File: src/rtl/native2axil.sv
// Native strobe request -> AXI4-Lite master bridge, one transaction in flight.
// Define NATIVE2AXIL_TIMEOUT_EN to build the hung-slave watchdog (TIMEOUT_CYCLES).
module native2axil #(
  parameter int DATA_WIDTH     = 32,
  parameter int ADDR_WIDTH     = 32,
  parameter int TIMEOUT_CYCLES = 256
) (
  input  logic                    AXI_ACLK,
  input  logic                    AXI_ARESETN,

  output logic                    REQ_READY,
  input  logic                    WEN,
  input  logic [ADDR_WIDTH-1:0]   WADDR,
  input  logic [DATA_WIDTH-1:0]   WDATA,
  input  logic [DATA_WIDTH/8-1:0] WSTRB,
  output logic                    WACK,
  output logic [1:0]              WRESP,
  input  logic                    REN,
  input  logic [ADDR_WIDTH-1:0]   RADDR,
  output logic                    RVALID,
  output logic [DATA_WIDTH-1:0]   RDATA,
  output logic [1:0]              RRESP,

  output logic [ADDR_WIDTH-1:0]   AXI_AWADDR,
  output logic [2:0]              AXI_AWPROT,
  output logic                    AXI_AWVALID,
  input  logic                    AXI_AWREADY,
  output logic [DATA_WIDTH-1:0]   AXI_WDATA,
  output logic [DATA_WIDTH/8-1:0] AXI_WSTRB,
  output logic                    AXI_WVALID,
  input  logic                    AXI_WREADY,
  input  logic [1:0]              AXI_BRESP,
  input  logic                    AXI_BVALID,
  output logic                    AXI_BREADY,
  output logic [ADDR_WIDTH-1:0]   AXI_ARADDR,
  output logic [2:0]              AXI_ARPROT,
  output logic                    AXI_ARVALID,
  input  logic                    AXI_ARREADY,
  input  logic [DATA_WIDTH-1:0]   AXI_RDATA,
  input  logic [1:0]              AXI_RRESP,
  input  logic                    AXI_RVALID,
  output logic                    AXI_RREADY
);

  localparam int STRB_WIDTH = DATA_WIDTH / 8;

  typedef enum logic [2:0] {
    IDLE,
    WR_REQ,
    WR_RESP,
    RD_ADDR,
    RD_DATA
  } state_t;

  state_t state, state_next;

  logic                  aw_done, w_done;
  logic [ADDR_WIDTH-1:0] addr_q;
  logic [DATA_WIDTH-1:0] wdata_q;
  logic [STRB_WIDTH-1:0] wstrb_q;
  logic                  wack_q, rvalid_q;
  logic [1:0]            wresp_q, rresp_q;
  logic [DATA_WIDTH-1:0] rdata_q;

  logic aw_hs, w_hs, b_hs, ar_hs, r_hs;
  logic timeout;

  // Bus controls decode straight from registered state so a reset drops them at once.
  assign REQ_READY   = (state == IDLE);
  assign AXI_AWVALID = (state == WR_REQ) && !aw_done;
  assign AXI_WVALID  = (state == WR_REQ) && !w_done;
  assign AXI_BREADY  = (state == WR_RESP);
  assign AXI_ARVALID = (state == RD_ADDR);
  assign AXI_RREADY  = (state == RD_DATA);

  assign AXI_AWADDR = addr_q;
  assign AXI_ARADDR = addr_q;
  assign AXI_WDATA  = wdata_q;
  assign AXI_WSTRB  = wstrb_q;
  assign AXI_AWPROT = 3'b000;
  assign AXI_ARPROT = 3'b000;

  assign WACK   = wack_q;
  assign WRESP  = wresp_q;
  assign RVALID = rvalid_q;
  assign RDATA  = rdata_q;
  assign RRESP  = rresp_q;

  assign aw_hs = AXI_AWVALID && AXI_AWREADY;
  assign w_hs  = AXI_WVALID  && AXI_WREADY;
  assign b_hs  = AXI_BVALID  && AXI_BREADY;
  assign ar_hs = AXI_ARVALID && AXI_ARREADY;
  assign r_hs  = AXI_RVALID  && AXI_RREADY;

`ifdef NATIVE2AXIL_TIMEOUT_EN
  localparam int CNT_W = $clog2(TIMEOUT_CYCLES + 1);
  logic [CNT_W-1:0] tmo_cnt;

  // Firing on the last counted cycle leaves the VALID up for exactly TIMEOUT_CYCLES cycles.
  assign timeout = (state != IDLE) && (tmo_cnt == CNT_W'(TIMEOUT_CYCLES - 1));

  always_ff @(posedge AXI_ACLK or negedge AXI_ARESETN) begin
    if (!AXI_ARESETN) begin
      tmo_cnt <= '0;
    end else if (state == IDLE) begin
      tmo_cnt <= '0;
    end else begin
      tmo_cnt <= tmo_cnt + CNT_W'(1);
    end
  end
`else
  assign timeout = 1'b0;
`endif

  always_ff @(posedge AXI_ACLK or negedge AXI_ARESETN) begin
    if (!AXI_ARESETN) begin
      state <= IDLE;
    end else begin
      state <= state_next;
    end
  end

  always_comb begin
    state_next = state;
    case (state)
      IDLE: begin
        if (WEN) begin
          state_next = WR_REQ;
        end else if (REN) begin
          state_next = RD_ADDR;
        end
      end
      WR_REQ: begin
        if ((aw_done || aw_hs) && (w_done || w_hs)) begin
          state_next = WR_RESP;
        end
      end
      WR_RESP: begin
        if (b_hs) begin
          state_next = IDLE;
        end
      end
      RD_ADDR: begin
        if (ar_hs) begin
          state_next = RD_DATA;
        end
      end
      RD_DATA: begin
        if (r_hs) begin
          state_next = IDLE;
        end
      end
      default: state_next = IDLE;
    endcase
    if (timeout) begin
      state_next = IDLE;
    end
  end

  always_ff @(posedge AXI_ACLK or negedge AXI_ARESETN) begin
    if (!AXI_ARESETN) begin
      aw_done  <= 1'b0;
      w_done   <= 1'b0;
      addr_q   <= '0;
      wdata_q  <= '0;
      wstrb_q  <= '0;
      wack_q   <= 1'b0;
      wresp_q  <= '0;
      rvalid_q <= 1'b0;
      rdata_q  <= '0;
      rresp_q  <= '0;
    end else begin
      wack_q   <= 1'b0;
      rvalid_q <= 1'b0;
      case (state)
        IDLE: begin
          if (WEN) begin
            addr_q  <= WADDR;
            wdata_q <= WDATA;
            wstrb_q <= WSTRB;
            aw_done <= 1'b0;
            w_done  <= 1'b0;
          end else if (REN) begin
            addr_q <= RADDR;
          end
        end
        WR_REQ: begin
          if (aw_hs) aw_done <= 1'b1;
          if (w_hs)  w_done  <= 1'b1;
        end
        WR_RESP: begin
          if (b_hs) begin
            wack_q  <= 1'b1;
            wresp_q <= AXI_BRESP;
          end
        end
        RD_DATA: begin
          if (r_hs) begin
            rvalid_q <= 1'b1;
            rdata_q  <= AXI_RDATA;
            rresp_q  <= AXI_RRESP;
          end
        end
        default: ;
      endcase
      // Watchdog completion overrides any same-cycle bus response.
      if (timeout) begin
        if (state == WR_REQ || state == WR_RESP) begin
          wack_q  <= 1'b1;
          wresp_q <= 2'b11;
        end else begin
          rvalid_q <= 1'b1;
          rresp_q  <= 2'b11;
          rdata_q  <= '0;
        end
      end
    end
  end

endmodule

File: config.mk
export PLATFORM = ihp-sg13g2
export DESIGN_NAME = native2axil
export DESIGN_NICKNAME = d
export VERILOG_FILES = /design/src/rtl/native2axil.sv
export SDC_FILE = /design/constraint.sdc
export NUM_CORES = 1
export LEC_CHECK = 0
export BUFFER_PORTS_ARGS = -buffer_cell sg13g2_buf_1
export CAP_MARGIN = 0
export CORE_ASPECT_RATIO = 1.4
export CORE_UTILIZATION = 42
export CTS_BUF_LIST = sg13g2_buf_4 sg13g2_buf_8 sg13g2_buf_16
export DETAILED_ROUTE_END_ITERATION = 12
export MAX_ROUTING_LAYER = Metal4
export PLACE_DENSITY = 0.81
export SLEW_MARGIN = 10
export SYNTH_ARGS = -nofsm -noshare
export SYNTH_HDL_FRONTEND = slang
export SYNTH_SLANG_ARGS = --single-unit
File: constraint.sdc
create_clock -name AXI_ACLK -period 0.9 [get_ports AXI_ACLK]
set_input_delay 0.135 -clock AXI_ACLK [delete_from_list [all_inputs] [get_ports AXI_ACLK]]
set_output_delay 0.135 -clock AXI_ACLK [all_outputs]
set_load 0.05 [all_outputs]
==> Word-level counts from Yosys, hierarchy flattened <==
Index checks and enable logic that the tools add are counted.
{ "totals": {"word_cells": 63, "ramBits": 0, "mem_bits_ro": 0, "mem_count": 0, "register_bits": 111, "latchBits": 0} }
{ "classes": {"n_reduce_logical": 22, "n_mul": 0, "n_shift": 0, "muxes": 18, "div_mod_pow": 0, "magnitude_cmp": 0, "n_eq_ne": 12, "bitwise": 0, "addsub": 0} }
{ "ops": {"columns": ["operator", "n"], "rows": [
  ["2-to-1 mux 32 bit", 2],
  ["2-to-1 mux 3 bit", 6],
  ["one-hot mux 3 bit (5 select lines)", 1],
  ["inequality test 2 x 1 -> 1 bit, second input constant", 5],
  ["logical AND 1 bit", 8],
  ["AND reduction 2 bit", 4],
  ["2-to-1 mux 1 bit", 7],
  ["equality test 3 x 2 -> 1 bit, second input constant", 2],
  ["AND reduction 3 bit", 2],
  ["AND reduction 5 bit", 1],
  ["inequality test 2 bit, second input constant", 2],
  ["one-hot mux 1 bit (2 select lines)", 2],
  ["nonzero test 2 bit", 2],
  ["equality test 3 x 1 -> 1 bit, second input constant", 1],
  ["equality test 3 bit, second input constant", 1],
  ["zero test 3 bit", 1],
  ["inequality test 3 x 1 -> 1 bit, second input constant", 1],
  ["zero test 1 bit", 2],
  ["logical OR 1 bit", 2]
]} }

==> Longest topological paths before layout <==
{ "depth": {"depth_word": 7, "depth_mapped": 7, "depth_no_buf": 4} }

==> Worst setup path before layout <==
No wires, ideal clock.
{ "synth_path": {"path_type": "register to register", "startpoint": "reg state[2]", "endpoint": "reg rdata_q[0] (netlist: RDATA[0])", "arrival_ps": 1114, "setup_ps": 123, "path_stages_with_launch": 7, "required_time_ps": 777, "path_buffers": 2, "path_slack_ps": -337, "cell_sequence": "dfrbpq_1 > inv_4 > nor3_2 > and2_1 > buf_8 > buf_16 > mux2_1"} }
{ "synth_between": {"elab_chain_len": 3} }
{ "synth_lines": {"columns": ["item", "line_no", "source"], "rows": [
  ["from (decl)", "55", "state_t state, state_next;"],
  ["from (signal assigned)", "119", "state <= state_next;"],
  ["equality test 3 bit *", "74", "assign AXI_RREADY = (state == RD_DATA);"],
  ["named net AXI_RREADY", "42", "output logic AXI_RREADY"],
  ["logical AND 1 bit", "93", "assign r_hs = AXI_RVALID && AXI_RREADY;"],
  ["AND reduction 2 bit (no source line) *", null, null],
  ["to (signal assigned)", "170", "rdata_q <= '0;"],
  ["to (signal assigned)", "200", "rdata_q <= AXI_RDATA;"],
  ["to (signal assigned)", "214", "rdata_q <= '0;"],
  ["to (decl)", "63", "logic [DATA_WIDTH-1:0] rdata_q;"]
]} }
Mark *: on every way through the listed nets, which the timed path passes. The rest lies on a longest branch.
A chain may end at the register's enable or synchronous reset.

==> Worst setup path in the final report <==
{ "layout_path": {"startpoint": "reg state[2]", "endpoint": "out AXI_ARVALID"} }
{ "layout_between": {"elab_chain_len": 1} }
{ "layout_lines": {"columns": ["item", "line_no", "source"], "rows": [
  ["equality test 3 x 2 -> 1 bit", "73", "assign AXI_ARVALID = (state == RD_ADDR);"],
  ["to (decl)", "37", "output logic AXI_ARVALID,"]
]} }
Every way passes these cells.

==> flow_metrics.py <==
metrics = {
    "outcome": {
        "run_status": "finished, violations left",
        "violations": "max-fanout violations, negative setup slack",
    },
    "final_layout": {
        "footprint_of_the_multi_input_gates_um2": 2850,
        "final_cell_mix": "buf_1 (310), dfrbpq_1 (108), mux2_1 (68), buf_8 (44), o21ai_1 (37)",
        "final_util_pct": 64.6,
        "fillCellCount": 969,
        "nNetsFinal": 938,
        "final_common_cell": "buf_1",
        "regArea_um2": 5440,
        "n_antenna_cell": 0,
        "drive_above_1_share_pct": 18.4,
        "layout-area-overhead-vs-synth_pct": 51.0,
    },
    "clocking": {
        "cts-buffers-inserted": 17,
        "clock_latency_ns": 0.30,
        "cts_root_buf": "buf_8",
        "cts.reportedPaths.clkPinSlew_ns": 0.03,
        "cts.htree.levels": 4,
        "tritoncts": "built",
        "cts-root-to-sink-buffers": 2,
        "clock-sinks": 111,
    },
    "setup_path": {
        "crit_required_ns": 0.76,
        "critPathCaptureType": "primary output",
        "critical_path_peak_fanout": 2,
        "worst_setup_path_start_kind": "register",
        "worstPathArrival_ns": 1.00,
        "type_of_the_worst_setup_path": "reg -> out",
    },
    "worst_hold_path": {
        "worstHoldPathType": "in -> reg",
    },
    "floorplan": {
        "total_die_area_um2": 32800,
        "initial_utilization_pct": 42.8,
        "dieHeight_um": 207,
        "row_count": 45,
        "fp.coreArea_um2": 20800,
        "die_width_um": 158,
        "tapcell.inserted": 0,
        "io-pin-count": 295,
    },
    "detailed_routing": {
        "firstDrtPassIters": 4,
        "post_drt_wl_per_cell_um": 28.4,
        "vias_per_cell": 5.19,
        "drt_first_iter_violations": 147,
        "final_antenna_net_count": 0,
        "detail_route.drc_violations": 0,
        "postRouteWirelength_um": 22900,
        "vias": 4185,
    },
    "place": {
        "dp.final_hpwl_um": 18600,
        "gp_congestion": 0.778,
        "preCtsSetupSlack_ns": -0.128,
        "numPortBuffers": 288,
    },
    "timing": {
        "period_share_pct": 126,
        "fin_worst_hold_slack_ns": 0.0273,
        "finalClockSkew_ns": 0.0117,
        "setup_viol": 115,
        "postLayoutSetupSlackWorst_ns": -0.231,
        "slew-limit-headroom_pct": 90.3,
        "period_minus_slack_ns": 1.13,
        "fmax_mhz": 884,
        "worst-slew-pin-transition_ns": 0.244,
        "rsz_0062_raised_after_global_routing": "yes",
        "timing.final.max_slew_violations": 0,
        "max_fanout_violation_count": 1,
        "finalHoldViolations": 0,
    },
    "pwr": {
        "vdd_ir_drop_max_uv": 28900,
        "total_power_w": 0.0265,
        "power-per-cell-area_nw_per_um2": 1970,
        "static-leakage-power_nw": 592,
    },
    "yosys": {
        "yosysSeqAreaShare_pct": 61.1,
        "syn_inst": 414,
        "syn-mean-instance-area_um2": 21.5,
        "syn-cell-area_um2": 8910,
        "yosysWarningCount": 1,
        "synth.distinct_cells": 26,
        "synth_ff_type": "dfrbpq_1",
        "synth_seq_cells": 111,
    },
    "grt": {
        "first_global_vias": 4458,
        "grt_start_max_net_pins": 17,
        "grt_usage_pct": 12.3,
        "grt_antenna_before_repair": 0,
        "grt_overflow_total": 0,
        "grt_first_pass_wirelength_um": 33100,
    },
    "run": {
        "drv_cap": 0,
    },
}
[stage by stage]
stage,TNS [ns],std cells,area (um^2)
after global placement,-5.63,738,11800
final,-17.09,806,13400
after CTS,-14.33,785,13000
after floorplan,-16.23,419,9100
after detailed placement,-7.50,738,11800
after global routing,-22.40,806,13400
[area by class of cell]
class | count | share of cell area (%)
inverter | 5 | 0.243
clock buffer | 17 | 5.57
timing repair buffer | 417 | 31.6
multi-input combinational | 235 | 21.2
sequential | 111 | 40.5
tie | 6 | 0.324
clock inverter | 15 | 0.607
[timing repair]
| action | CTS | global route |
|---|---|---|
| pin swaps | 8 | 6 |
| endpoints found under the hold margin | 2 | 11 |
| setup endpoints to repair | 106 | 129 |
| hold buffers | 2 | 11 |
| setup buffers | 15 | 13 |
| resized for setup | 39 | 37 |
[worst max-delay path: stages (launching register included)]
cell and delay [ns]:
dfrbpq_2 0.18, buf_2 0.09, nor2b_2 0.07, buf_1 0.09
buf_1 0.07, and2_2 0.11, buf_8 0.09
[report_power, final]
part	total, W	internal, W	switching (W)
sequential	0.0109	0.00996	0.000928
clock	0.00415	0.00271	0.00144
combinational	0.0115	0.00409	0.00739
[flip-flops by register name, indices dropped and copies added, names as in the netlist]
name / flops
AXI_ARADDR: 32
AXI_WDATA: 32
AXI_WSTRB: 4
RDATA: 32
RRESP: 2
RVALID: 1
WACK: 1
WRESP: 2
aw_done: 1
state: 3
w_done: 1
[cell families after synthesis]
family	Yosys count	synth area share [%]
buffers and inverters	67	7.82
other	1	0.0815
AOI/OAI and AO/OA	73	7.54
and+or+nand+nor	89	8.54
DFF	111	61.1
muxes	73	15.0
[final timing paths]
check                          startpoint              to  slack, ns  cells past startpoint
setup / recovery                 state[2]     AXI_ARVALID      -0.23                      6
hold / removal                   WDATA[2]    AXI_WDATA[2]       0.03                      2
setup reg to reg                 state[2]   AXI_WDATA[14]      -0.20                      8
hold reg to reg            AXI_ARADDR[31]  AXI_ARADDR[31]       0.29                      2
max in group asynchronous     AXI_ARESETN   AXI_WDATA[18]       0.47                      4
min in group asynchronous     AXI_ARESETN  AXI_ARADDR[14]       0.16                      2
[layer usage]
| metal | global-route usage (%) | share of wire [%] | vias to the layer above | routed length (um) |
|---|---|---|---|---|
| Metal5 | - | 0 | - | 0 |
| Metal4 | 0 | 1.4 | 0 | 315 |
| Metal3 | 14.5 | 45 | 57 | 10400 |
| Metal2 | 21.9 | 53 | 1899 | 12200 |
| Metal1 | - | - | 2229 | - |
[synth_stat cells (2+ instances only)]
cell | n | area (um^2)
nor3_2 | 2 | 32.7
buf_1 | 45 | 327
or2_1 | 2 | 18.1
inv_1 | 4 | 21.8
nand2_1 | 36 | 261
nor2_1 | 3 | 21.8
o21ai_1 | 37 | 336
and2_1 | 36 | 327
a21oi_1 | 34 | 308
buf_2 | 2 | 18.1
buf_4 | 11 | 160
dfrbpq_1 | 111 | 5440
mux2_1 | 68 | 1230
mux2_2 | 5 | 99.8
buf_16 | 3 | 136
nor2b_1 | 5 | 45.4
Power figures use the tool's default switching activity.
